===== config.mk =====
export PLATFORM = ihp-sg13g2
export DESIGN_NAME = new_cache_control
export DESIGN_NICKNAME = d
export VERILOG_FILES = /design/src/rtl/new_cache_pkg.sv /design/src/rtl/new_cache_control_sat_counter.sv /design/src/rtl/new_cache_control.sv
export SDC_FILE = /design/constraint.sdc
export NUM_CORES = 1
export LEC_CHECK = 0
export ABC_CLOCK_PERIOD_IN_PS = 3300
export BUFFER_PORTS_ARGS = -buffer_cell sg13g2_buf_2
export CAP_MARGIN = 20
export CORE_UTILIZATION = 26
export CTS_CLUSTER_DIAMETER = 120
export CTS_CLUSTER_SIZE = 5
export DETAILED_ROUTE_END_ITERATION = 12
export GPL_TIMING_DRIVEN = 1
export PLACE_DENSITY = 0.49
export SLEW_MARGIN = 20
export SYNTH_ARGS = -nofsm -noshare
export SYNTH_HDL_FRONTEND = slang
export SYNTH_SLANG_ARGS = --single-unit

===== constraint.sdc =====
create_clock -name clk -period 3.3 [get_ports clk]
set_clock_uncertainty 0.2 [all_clocks]
set_input_delay 0.66 -clock clk [delete_from_list [all_inputs] [get_ports clk]]
set_output_delay 0.66 -clock clk [all_outputs]
set_load 0.005 [all_outputs]

===== src/rtl/new_cache_pkg.sv =====
// Shared types and select encodings for the cache control FSM and its datapath.
package new_cache_pkg;

  // Controller states
  typedef enum logic [2:0] {
    IDLE      = 3'd0,
    COMPARE   = 3'd1,
    WRITEBACK = 3'd2,
    ALLOCATE  = 3'd3,
    FILL_WAIT = 3'd4
  } state_t;

  // Per-way data array write-enable select
  localparam logic [1:0] WE_NONE = 2'b00;
  localparam logic [1:0] WE_ALL  = 2'b01;
  localparam logic [1:0] WE_MASK = 2'b10;

  // Data array input source
  localparam logic DIN_PMEM = 1'b0;
  localparam logic DIN_CPU  = 1'b1;

  // Physical memory address source
  localparam logic PADDR_WB  = 1'b0;
  localparam logic PADDR_CPU = 1'b1;

endpackage


===== src/rtl/new_cache_control_sat_counter.sv =====
// Saturating up-counter used for the cache performance counters.
module sat_counter #(
  parameter int CNT_W = 16
) (
  input  logic             clk,
  input  logic             rst,
  input  logic             inc,
  output logic [CNT_W-1:0] count
);

  // Count up on inc, holding at all-ones instead of wrapping
  always_ff @(posedge clk or negedge rst) begin
    if (!rst) begin
      count <= '0;
    end else if (inc && (count != {CNT_W{1'b1}})) begin
      count <= count + 1'b1;
    end
  end

endmodule


===== src/rtl/new_cache_control.sv =====
// Control FSM for the 2-way set-associative write-back, write-allocate cache.
// Sequences compare, writeback and line fill, and drives all datapath strobes.
module new_cache_control
  import new_cache_pkg::*;
#(
  parameter int CNT_W = 16
) (
  input  logic             clk,
  input  logic             rst,
  // CPU side
  input  logic             mem_read,
  input  logic             mem_write,
  output logic             mem_resp,
  // Cacheline adapter side
  output logic             pmem_read,
  output logic             pmem_write,
  input  logic             pmem_resp,
  // Datapath status
  input  logic             miss,
  input  logic             way,
  input  logic             dirty_out,
  // Datapath controls
  output logic             data_in_sel,
  output logic             pmem_addr_sel,
  output logic [1:0]       wr_en_data_0_sel,
  output logic [1:0]       wr_en_data_1_sel,
  output logic             dirty_in,
  output logic             valid_in,
  output logic             ld_dirty_0,
  output logic             ld_dirty_1,
  output logic             ld_valid_0,
  output logic             ld_valid_1,
  output logic             ld_tag_0,
  output logic             ld_tag_1,
  output logic             ld_lru,
  // Performance counters
  output logic [CNT_W-1:0] hit_count,
  output logic [CNT_W-1:0] miss_count,
  output logic [CNT_W-1:0] wb_count
);

  state_t state;
  logic   miss_seen;     // request already counted as a miss
  logic   req;
  logic   hit_inc;
  logic   miss_inc;
  logic   wb_inc;

  // Way-indexed strobes, fanned out to the per-way ports below
  logic [1:0] wr_en_sel [2];
  logic [1:0] ld_dirty_v;
  logic [1:0] ld_valid_v;
  logic [1:0] ld_tag_v;

  assign req = mem_read | mem_write;

  // State transitions and the miss-already-counted flag
  always_ff @(posedge clk or negedge rst) begin
    if (!rst) begin
      state     <= IDLE;
      miss_seen <= 1'b0;
    end else begin
      case (state)
        IDLE: begin
          if (req) state <= COMPARE;
        end
        COMPARE: begin
          if (!req) begin
            // Request dropped during a miss: abandon quietly
            state     <= IDLE;
            miss_seen <= 1'b0;
          end else if (!miss) begin
            state     <= IDLE;
            miss_seen <= 1'b0;
          end else begin
            miss_seen <= 1'b1;
            state     <= dirty_out ? WRITEBACK : ALLOCATE;
          end
        end
        WRITEBACK: begin
          if (pmem_resp) state <= ALLOCATE;
        end
        ALLOCATE: begin
          if (pmem_resp) state <= FILL_WAIT;
        end
        FILL_WAIT: begin
          state <= COMPARE;
        end
        default: state <= IDLE;
      endcase
    end
  end

  // Combinational datapath controls from state and inputs
  always_comb begin
    mem_resp      = 1'b0;
    pmem_read     = 1'b0;
    pmem_write    = 1'b0;
    data_in_sel   = DIN_PMEM;
    pmem_addr_sel = PADDR_CPU;
    dirty_in      = 1'b0;
    valid_in      = 1'b0;
    ld_lru        = 1'b0;
    wr_en_sel[0]  = WE_NONE;
    wr_en_sel[1]  = WE_NONE;
    ld_dirty_v    = 2'b00;
    ld_valid_v    = 2'b00;
    ld_tag_v      = 2'b00;
    hit_inc       = 1'b0;
    miss_inc      = 1'b0;
    wb_inc        = 1'b0;
    case (state)
      COMPARE: begin
        if (req && !miss) begin
          mem_resp = 1'b1;
          ld_lru   = 1'b1;
          hit_inc  = !miss_seen;
          // Write wins when both read and write are asserted
          if (mem_write) begin
            wr_en_sel[way]  = WE_MASK;
            data_in_sel     = DIN_CPU;
            ld_dirty_v[way] = 1'b1;
            dirty_in        = 1'b1;
          end
        end else if (req && miss) begin
          miss_inc = !miss_seen;
        end
      end
      WRITEBACK: begin
        pmem_addr_sel = PADDR_WB;
        pmem_write    = 1'b1;
        wb_inc        = pmem_resp;
      end
      ALLOCATE: begin
        pmem_addr_sel = PADDR_CPU;
        pmem_read     = 1'b1;
        if (pmem_resp) begin
          wr_en_sel[way]  = WE_ALL;
          data_in_sel     = DIN_PMEM;
          ld_tag_v[way]   = 1'b1;
          ld_valid_v[way] = 1'b1;
          valid_in        = 1'b1;
          ld_dirty_v[way] = 1'b1;
          dirty_in        = 1'b0;
        end
      end
      default: ;
    endcase
  end

  assign wr_en_data_0_sel = wr_en_sel[0];
  assign wr_en_data_1_sel = wr_en_sel[1];
  assign ld_dirty_0       = ld_dirty_v[0];
  assign ld_dirty_1       = ld_dirty_v[1];
  assign ld_valid_0       = ld_valid_v[0];
  assign ld_valid_1       = ld_valid_v[1];
  assign ld_tag_0         = ld_tag_v[0];
  assign ld_tag_1         = ld_tag_v[1];

  sat_counter #(.CNT_W(CNT_W)) u_hit_cnt (
    .clk   (clk),
    .rst   (rst),
    .inc   (hit_inc),
    .count (hit_count)
  );

  sat_counter #(.CNT_W(CNT_W)) u_miss_cnt (
    .clk   (clk),
    .rst   (rst),
    .inc   (miss_inc),
    .count (miss_count)
  );

  sat_counter #(.CNT_W(CNT_W)) u_wb_cnt (
    .clk   (clk),
    .rst   (rst),
    .inc   (wb_inc),
    .count (wb_count)
  );

endmodule


==> results.toml, run 1 <==
[floorplanning]
initial_core_util_pct = 26.87
ios = 74
tapCellCount = 0
row_count = 34
fp.dieW_microns = 167.4
die_height_microns = 167.4
dieArea_sq_mm = 0.02802
core_sq_mm = 0.01696

[yosys]
synth_area_leader_cell = "dfrbpq_1"
synth_area_leaders = "dfrbpq_1, xnor2_1, nand2_1"
synth_cell_types = 27
ys_seq_elements = 52
synth-warning-count = 1
syn_inst = 254
synth_nets = 262
synth-seq-area-share_pct = 55.89
synth_top_area_share_pct = 55.89
mappedNetlistArea_sq_mm = 0.004558
syn-mean-instance-area_sq_um = 17.94

[min_path]
holdPathStages = 1
worst_hold_path_type = "flop to flop"

[timing]
min_period_over_period_pct = 63.07
fin_tns_setup_ns = 0
drv_fanout = 0
hold_viol_final = 0
rsz0062_at_grt = "false"
max_freq_mhz = 480.4
worst_slew_margin_rel_pct = 83.28
setup-violations-final = 0
slew_viol_final = 0
timing.final.crit_period_ns = 2.081
tightest_slew_ns = 0.4193

[routing]
routed-wl-metal3_microns = 3770
post_drt_wl_per_cell_microns = 24.94
ant_nets = 0
routed_via_density = 5.733
vias = 1955
metal4WireLength_microns = 12
wl_metal2_microns = 4722
drt_iter0_markers = 125
drc = 0
drtPass1Iterations = 4
drt_wl_total_microns = 8505

[cts]
htreeDepth = 3
clk_pin_slew_worst_paths_ns = 0.05
cts_hold_buffers = 0
clk_path_buf_depth = 2
postCtsSetupRepairBufs = 0
cts_tree = "built"
root_buffer = "buf_4"
cts_buffers = 9
post_cts_resize_count = 0
clk_latency_ns = 0.24
clock-sinks = 52

[final_layout]
layout.nets = 347
syn2layout_area_growth_pct = 17.68
nFillCells = 1155
drive_gt1_share_pct = 25.22
final_util_pct = 31.62
diodes = 0
postLayoutCellArea_sq_mm = 0.005363

[setup_path]
worstPathArrival_ns = 1.22
crit_required_ns = 2.44
cp-end-kind = "output port"
reg2regPathDepth = 5
cp_max_fo = 5
startpoint_type = "input port"
path_class = "input port to output port"
ff2ff_setup_slack_ns = 1.59

[grt]
antenna_found_initial = 0
grt_max_degree = 9
grt_pass1_vias = 2099
overflow = 0
track_usage_pct = 4.232
grt_pass1_wl_microns = 13510

[power_and_ir_drop]
ir_drop_mv = 4.391
powerDensity_mw_per_mm2 = 280.5
power.total_w = 0.001505
power.leakage_nw = 739.0

[place]
place_congestion = 0.5088
dpl_cell_area_sq_mm = 0.005211
portBuffers = 73
place.detailed.hpwl_microns = 6701

[run_status]
status = "finished clean"

[job]
maxCapViolations = 0
==> synthesized netlist by cell type <==
master,n
buf_1,7
buf_8,1
or3_1,1
xor2_1,7
and2_1,8
xnor2_1,20
nor2_2,1
and4_1,2
or2_2,1
mux2_1,6
a221oi_1,1
a21oi_1,18
o21ai_1,1
nor4_2,2
nor4_1,5
nand3b_1,1
nand2_1,30
nand2b_1,3
nor2b_1,7
nand3_1,16
nor2_1,27
dfrbpq_1,52
nor3_1,10
nand4_1,13
and3_1,4
inv_1,8
a21o_1,2
==> per-layer routing <==
layer,GRT usage (%),part of all wire (%)
Metal5,0,0
Metal4,0,0.14
Metal3,6.885,44
Metal2,10.44,56
==> registers in the layout, summed over array words and instances, names as in the netlist <==
name              cells
u_hit_cnt.count      16
u_miss_cnt.count     16
u_wb_cnt.count       16
state                 3
miss_seen             1
==> per-stage QoR <==
| stage | worst slack [ns] | instances | hold WS (ns) |
|---|---|---|---|
| floorplan | 1.387 | 254 | 0.07359 |
| global placement | 1.121 | 328 | 0.08165 |
| detailed placement | 1.092 | 328 | 0.08524 |
| CTS | 1.221 | 341 | 0.09946 |
| global route | 1.128 | 341 | 0.1176 |
| finish | 1.219 | 341 | 0.09690 |
==> worst max-delay path: stages <==
cell and delay [ns]:
buf_2 0.06, inv_1 0.03, nor3_1 0.22, nor2_1 0.09, nor2_1 0.07, buf_2 0.09
==> layout make-up <==
type / count / area, sq um / area share [%]
inverter: 8 / 43.55 / 0.8119
timing repair buffer: 82 / 727.6 / 13.57
clock buffer: 9 / 130.6 / 2.436
multi-input combinational: 186 / 1892 / 35.28
sequential: 52 / 2547 / 47.50
clock inverter: 4 / 21.77 / 0.4060
==> worst paths after layout <==
kind	start	end
min in group asynchronous	rst	u_wb_cnt.count[14]
worst max-delay path	mem_write	ld_dirty_0
worst max register to register	u_miss_cnt.count[0]	u_miss_cnt.count[11]
max in group asynchronous	rst	u_hit_cnt.count[7]
worst min register to register	u_wb_cnt.count[9]	u_wb_cnt.count[9]
worst min-delay path	u_wb_cnt.count[9]	u_wb_cnt.count[9]
==> report_power, final <==
part / total, W / switching, W / internal [W]
registers: 0.00103 / 0.0000621 / 0.000968
clock network: 0.000245 / 0.000140 / 0.000104
logic: 0.000230 / 0.000116 / 0.000114
total: 0.00150 / 0.000318 / 0.00119
==> cell usage in the layout (no fill, tap or decap), types with 2 or more instances in the layout <==
cell type	netlist	layout
buf_2	0	73
dfrbpq_1	52	52
nand2_1	30	30
nor2_1	27	27
xnor2_1	20	20
a21oi_1	18	18
nand3_1	16	16
nand4_1	13	13
inv_1	8	12
nor3_1	10	10
buf_4	0	9
buf_1	7	9
and2_1	8	8
nor2b_1	7	7
xor2_1	7	7
mux2_1	6	6
nor4_1	5	5
and3_1	4	4
nand2b_1	3	3
and4_1	2	2
nor4_2	2	2
a21o_1	2	2
==> logic make-up (layout without fill, tap and decap cells) <==
group,after synthesis,count (layout),share of synthesized area (%)
xor+xnor,27,27,8.599
flops,52,52,55.89
buf+inv,16,103,2.588
mux,6,6,2.389
compound gates,22,22,4.658
simple gates,131,131,25.88
Power figures use the tool's default switching activity.
==> inputs of run 2 (changes only) <==
--- a/config.mk
+++ b/config.mk
@@ -5,7 +5,7 @@
 export SDC_FILE = /design/constraint.sdc
 export NUM_CORES = 1
 export LEC_CHECK = 0
-export ABC_CLOCK_PERIOD_IN_PS = 3300
+export ABC_CLOCK_PERIOD_IN_PS = 1700
 export BUFFER_PORTS_ARGS = -buffer_cell sg13g2_buf_2
 export CAP_MARGIN = 20
 export CORE_UTILIZATION = 26
@@ -13,7 +13,7 @@
 export CTS_CLUSTER_SIZE = 5
 export DETAILED_ROUTE_END_ITERATION = 12
 export GPL_TIMING_DRIVEN = 1
-export PLACE_DENSITY = 0.49
+export PLACE_DENSITY = 0.51
 export SLEW_MARGIN = 20
 export SYNTH_ARGS = -nofsm -noshare
 export SYNTH_HDL_FRONTEND = slang
==> constraint.sdc (replaced) <==
create_clock -name clk -period 1.7 [get_ports clk]
set_clock_uncertainty 0.2 [all_clocks]
set_input_delay 0.34 -clock clk [delete_from_list [all_inputs] [get_ports clk]]
set_output_delay 0.34 -clock clk [all_outputs]
set_load 0.005 [all_outputs]
==> run 2 against run 1 <==
  * Design area grew 2.6%
  * Combinational power increased by 100%
  * Critical path depth stayed put
  * Final cell count grew 4.1%
  * Sequential cell count unchanged
  * Worst hold slack got worse by 0.0011 ns
  * Critical endpoint unchanged
  * Utilization grew 0.83 points
==> results.toml, run 2 (same netlist as run 1, synthesis figures left out) <==
[run_status]
status = "finished clean"

[place]
place.detailed.hpwl_microns = 6832
portBuffers = 73
place_congestion = 0.4895
dpl_cell_area_sq_mm = 0.005313

[floorplanning]
fp.dieW_microns = 167.4
dieArea_sq_mm = 0.02802
die_height_microns = 167.4
initial_core_util_pct = 26.87
tapCellCount = 0
core_sq_mm = 0.01696
row_count = 34
ios = 74

[grt]
grt_max_degree = 9
track_usage_pct = 4.225
grt_pass1_vias = 2122
overflow = 0
antenna_found_initial = 0
grt_pass1_wl_microns = 13390

[cts]
cts_hold_buffers = 0
clk_pin_slew_worst_paths_ns = 0.05
cts_tree = "built"
clock-sinks = 52
root_buffer = "buf_4"
clk_latency_ns = 0.23
clk_path_buf_depth = 2
cts_buffers = 9
htreeDepth = 3

[setup_path]
cp_max_fo = 6
timing.rr.start = "u_miss_cnt.count[0]"
startpoint_type = "flop"
setup.worst_path.start = "state[1]"
cp-end-kind = "output port"
path_class = "flop to output port"
crit_required_ns = 1.16
worstPathArrival_ns = 1.03
ff2ff_setup_slack_ns = 0.21

[final_layout]
final_util_pct = 32.45
diodes = 0
drive_gt1_share_pct = 27.32
postLayoutCellArea_sq_mm = 0.005505
mostFrequentLayoutCell = "buf_2"
syn2layout_area_growth_pct = 20.78
reg.largest.list = "u_hit_cnt.count x16, u_miss_cnt.count x16, u_wb_cnt.count x16"
nFillCells = 1150
layout_common_cells = "buf_2, dfrbpq_1, nand2_1"
layout.nets = 361

[routing]
drt_wl_total_microns = 8525
vias = 2002
routed_via_density = 5.639
drt_iter0_markers = 68
drtPass1Iterations = 4
ant_nets = 0
drc = 0
post_drt_wl_per_cell_microns = 24.01

[power_and_ir_drop]
power.leakage_nw = 732.7
power_frac_seq_pct = 68.3
switchingPower_w = 0.0006220
powerDensity_mw_per_mm2 = 535.0
internal_power_w = 0.002322
combPwrFrac_pct = 15.9
p_clk_share_pct = 15.8
power.total_w = 0.002945
switching_share_pct = 21.12
ir_drop_mv = 3.466

[timing]
setup-violations-final = 0
rsz0062_at_grt = "false"
timing.final.crit_period_ns = 1.568
slew_viol_final = 0
whs_ns = 0.09578
hold_viol_final = 0
min_period_over_period_pct = 92.25
worst_slew_margin_rel_pct = 89.39
tightest_slew_ns = 0.2660
max_freq_mhz = 637.6
drv_fanout = 0
fin_tns_setup_ns = 0

[job]
maxCapViolations = 0

[min_path]
worst_hold_path_type = "flop to flop"
min_from = "u_wb_cnt.count[9]"
[run 2: layer usage]
layer / up-vias / wire length, microns / track usage (%)
Metal1: 1114 / - / -
Metal2: 868 / 4496 / 10.21
Metal3: 20 / 3955 / 7.033
Metal4: 0 / 72 / 0
Metal5: - / 0 / 0
[run 2: power by group through the flow]
stage / logic [W] / registers (W) / clock network, W
after detailed placement: 0.000471 / 0.00203 / 0
final: 0.000468 / 0.00201 / 0.000466
after CTS: 0.000475 / 0.00201 / 0.000490
after floorplan: 0.000254 / 0.00200 / 0
after global routing: 0.000534 / 0.00203 / 0.000528
after global placement: 0.000467 / 0.00203 / 0
[run 2: per-stage QoR]
stage | setup slack [ns] | std cells
6_report | 0.1317 | 355
2_1_floorplan | 0.1549 | 254
3_3_place_gp | 0.05130 | 341
3_5_place_dp | 0.02920 | 341
5_1_grt | 0.007111 | 355
4_1_cts | 0.05759 | 354
[run 2: layout make-up]
type / instances / area, sq um / share of cell area [%]
sequential: 52 / 2551 / 46.34
clock inverter: 4 / 21.77 / 0.3955
timing repair buffer: 96 / 836.4 / 15.19
multi-input combinational: 186 / 1921 / 34.90
clock buffer: 9 / 130.6 / 2.373
inverter: 8 / 43.55 / 0.7910
[run 2: worst paths after layout]
| kind | end | cells past startpoint |
|---|---|---|
| hold reg to reg | u_wb_cnt.count[9] | 1 |
| setup / recovery | ld_dirty_0 | 6 |
| min in group asynchronous | u_hit_cnt.count[12] | 2 |
| setup reg to reg | u_miss_cnt.count[11] | 6 |
| max in group asynchronous | u_wb_cnt.count[13] | 3 |
| hold / removal | u_wb_cnt.count[9] | 1 |
[run 2: worst max-delay path, stage by stage, from the launching register on]
cell and delay [ns]:
dfrbpq_2 0.22, nor2_2 0.11, nand2_2 0.09, nor3_2 0.16
nor2_1 0.08, nor2_1 0.06, buf_2 0.09
[run 2: what timing repair did]
item                                    CTS  global route
endpoints found under the setup margin    4             8
setup buffers                             0             1
pin swaps                                 0             1
gates resized for setup                   1             6
==> inputs of run 3 (changes only) <==
--- a/config.mk
+++ b/config.mk
@@ -6,7 +6,7 @@
 export NUM_CORES = 1
 export LEC_CHECK = 0
 export ABC_CLOCK_PERIOD_IN_PS = 1700
-export BUFFER_PORTS_ARGS = -buffer_cell sg13g2_buf_2
+export BUFFER_PORTS_ARGS = -buffer_cell sg13g2_buf_1
 export CAP_MARGIN = 20
 export CORE_UTILIZATION = 26
 export CTS_CLUSTER_DIAMETER = 120
==> run 3 against run 2 <==
  * Sequential cell count unchanged
  * Count of clock-buffer cells in the layout unchanged
  * Power decreased by 1.6%
  * Critical path depth decreased by 1
  * Maximum frequency decreased by 1.0%
  * Register-to-register slack got worse by 0.02 ns
  * Combinational power decreased by 9.8%
  * Highest routed layer unchanged
==> results.toml, run 3 (same netlist as run 1, synthesis figures left out) <==
[run_status]
status = "finished clean"

[floorplanning]
die_height_microns = 167.4
fp.dieW_microns = 167.4
row_count = 34
core_sq_mm = 0.01696
initial_core_util_pct = 26.87
dieArea_sq_mm = 0.02802
tapCellCount = 0
ios = 74

[routing]
drtPass1Iterations = 4
ant_nets = 0
drt_iter0_markers = 76
drc = 0
routed_via_density = 5.652
vias = 2012
post_drt_wl_per_cell_microns = 23.76
drt_wl_total_microns = 8457

[power_and_ir_drop]
power.leakage_nw = 739.7
ir_drop_mv = 3.074
powerDensity_mw_per_mm2 = 540.1
power.total_w = 0.002899

[setup_path]
cp_cell_sequence = "nor2_2 -> nand2_2 -> nor3_2 -> nor2b_1 -> buf_1"
ff2ff_setup_slack_ns = 0.19
cp-end-kind = "output port"
worstPathArrival_ns = 1.04
critPathBufInv = 1
slowest_delay_ns = 0.22
critPathSlowestCell = "dfrbpq_1"
crit_required_ns = 1.16
startpoint_type = "flop"
path_class = "flop to output port"
cp_max_fo = 6
cpLargestDelayFamily = "simple AND/OR/NAND/NOR gates"

[final_layout]
reg.largest.list = "u_hit_cnt.count x16, u_miss_cnt.count x16, u_wb_cnt.count x16"
fin_cells = 356
drive_gt1_share_pct = 6.461
mostFrequentLayoutCell = "buf_1"
diodes = 0
syn2layout_area_growth_pct = 17.75
nFillCells = 1128
layout.nets = 362
layout_common_cells = "buf_1, dfrbpq_1, nand2_1"

[timing]
slew_viol_final = 0
fin_ws_ns = 0.1152
setup-violations-final = 0
hold_viol_final = 0
timing.final.crit_period_ns = 1.585
worst_slew_margin_rel_pct = 88.45
tightest_slew_ns = 0.2895
max_freq_mhz = 631.0
min_period_over_period_pct = 93.22
drv_fanout = 0
fin_tns_setup_ns = 0

[grt]
grt_pass1_wl_microns = 13680
antenna_found_initial = 0
grt_max_degree = 9
overflow = 0
grt_pass1_vias = 2126
track_usage_pct = 4.303

[cts]
cts_hold_buffers = 0
root_buffer = "buf_4"
cts_tree = "built"
clk_latency_ns = 0.24
clk_pin_slew_worst_paths_ns = 0.05
cts_buffers = 9
clock-sinks = 52
clk_path_buf_depth = 2
htreeDepth = 3

[place]
dpl.cell_count = 341
portBuffers = 73
pre_cts_slack_ns = -0.009746
place.detailed.hpwl_microns = 6788
place_congestion = 0.4934

[min_path]
worst_hold_path_type = "flop to flop"

[job]
maxCapViolations = 0
==> run 3: cell count changes in the layout (fill, tap and decap cells not counted) <==
cell      previous run  this run
buf_1               19        91
dfrbpq_1            50        51
nor4_1               4         5
dfrbpq_2             2         1
nor2_1              26        27
buf_2               77         6
nor2_2               2         1
nor4_2               3         2
==> run 3: what timing repair did <==
item	in CTS	in global routing
resized for setup	1	3
setup buffers	0	2
endpoints found under the hold margin	0	0
pin swaps	0	3
setup endpoints to repair	3	9
==> run 3: layout make-up <==
type / count / area, sq um / share of cell area, %
sequential: 52 / 2549 / 47.50
clock buffer: 9 / 130.6 / 2.434
timing repair buffer: 97 / 714.9 / 13.32
clock inverter: 4 / 21.77 / 0.4057
inverter: 8 / 43.55 / 0.8114
multi-input combinational: 186 / 1907 / 35.53
==> run 3: path summary, 6_finish.rpt <==
check                              startpoint                  end  depth (start not counted)
setup reg to reg                     state[1]   u_wb_cnt.count[12]                          5
hold reg to reg            u_hit_cnt.count[9]   u_hit_cnt.count[9]                          1
max in group asynchronous                 rst    u_wb_cnt.count[5]                          3
hold / removal             u_hit_cnt.count[9]   u_hit_cnt.count[9]                          1
min in group asynchronous                 rst  u_miss_cnt.count[6]                          1
setup / recovery                     state[1]  wr_en_data_0_sel[1]                          5
==> run 3: worst register-to-register path: stages, from the launching register on <==
cell and delay, ns:
dfrbpq_1 0.24, nor2b_1 0.17, nand4_1 0.23, nor4_1 0.31, nand3_1 0.15, xnor2_1 0.10
==> run 3: per-layer routing <==
layer,vias to the layer above,GRT usage [%],routed length [microns],share of wire [%]
Metal5,-,0,0,0
Metal4,0,0,19,0.22
Metal3,8,7.107,3819,45
Metal2,892,10.47,4617,55
Metal1,1112,-,-,-
==> run 3: where the power goes <==
| part | switching (W) | internal, W |
|---|---|---|
| combinational | 0.000228 | 0.000194 |
| clock | 0.000265 | 0.000202 |
| sequential | 0.000128 | 0.00188 |
| total | 0.000620 | 0.00228 |
==> run 3: stage by stage <==
stage | hold slack [ns] | area (sq um) | utilization (%)
final | 0.09524 | 5367 | 31.64
after global routing | 0.1077 | 5367 | 31.64
after CTS | 0.09678 | 5343 | 31.50
after detailed placement | 0.07716 | 5184 | 30.56
after global placement | 0.07694 | 5184 | 30.56
after floorplan | 0.07359 | 4558 | -
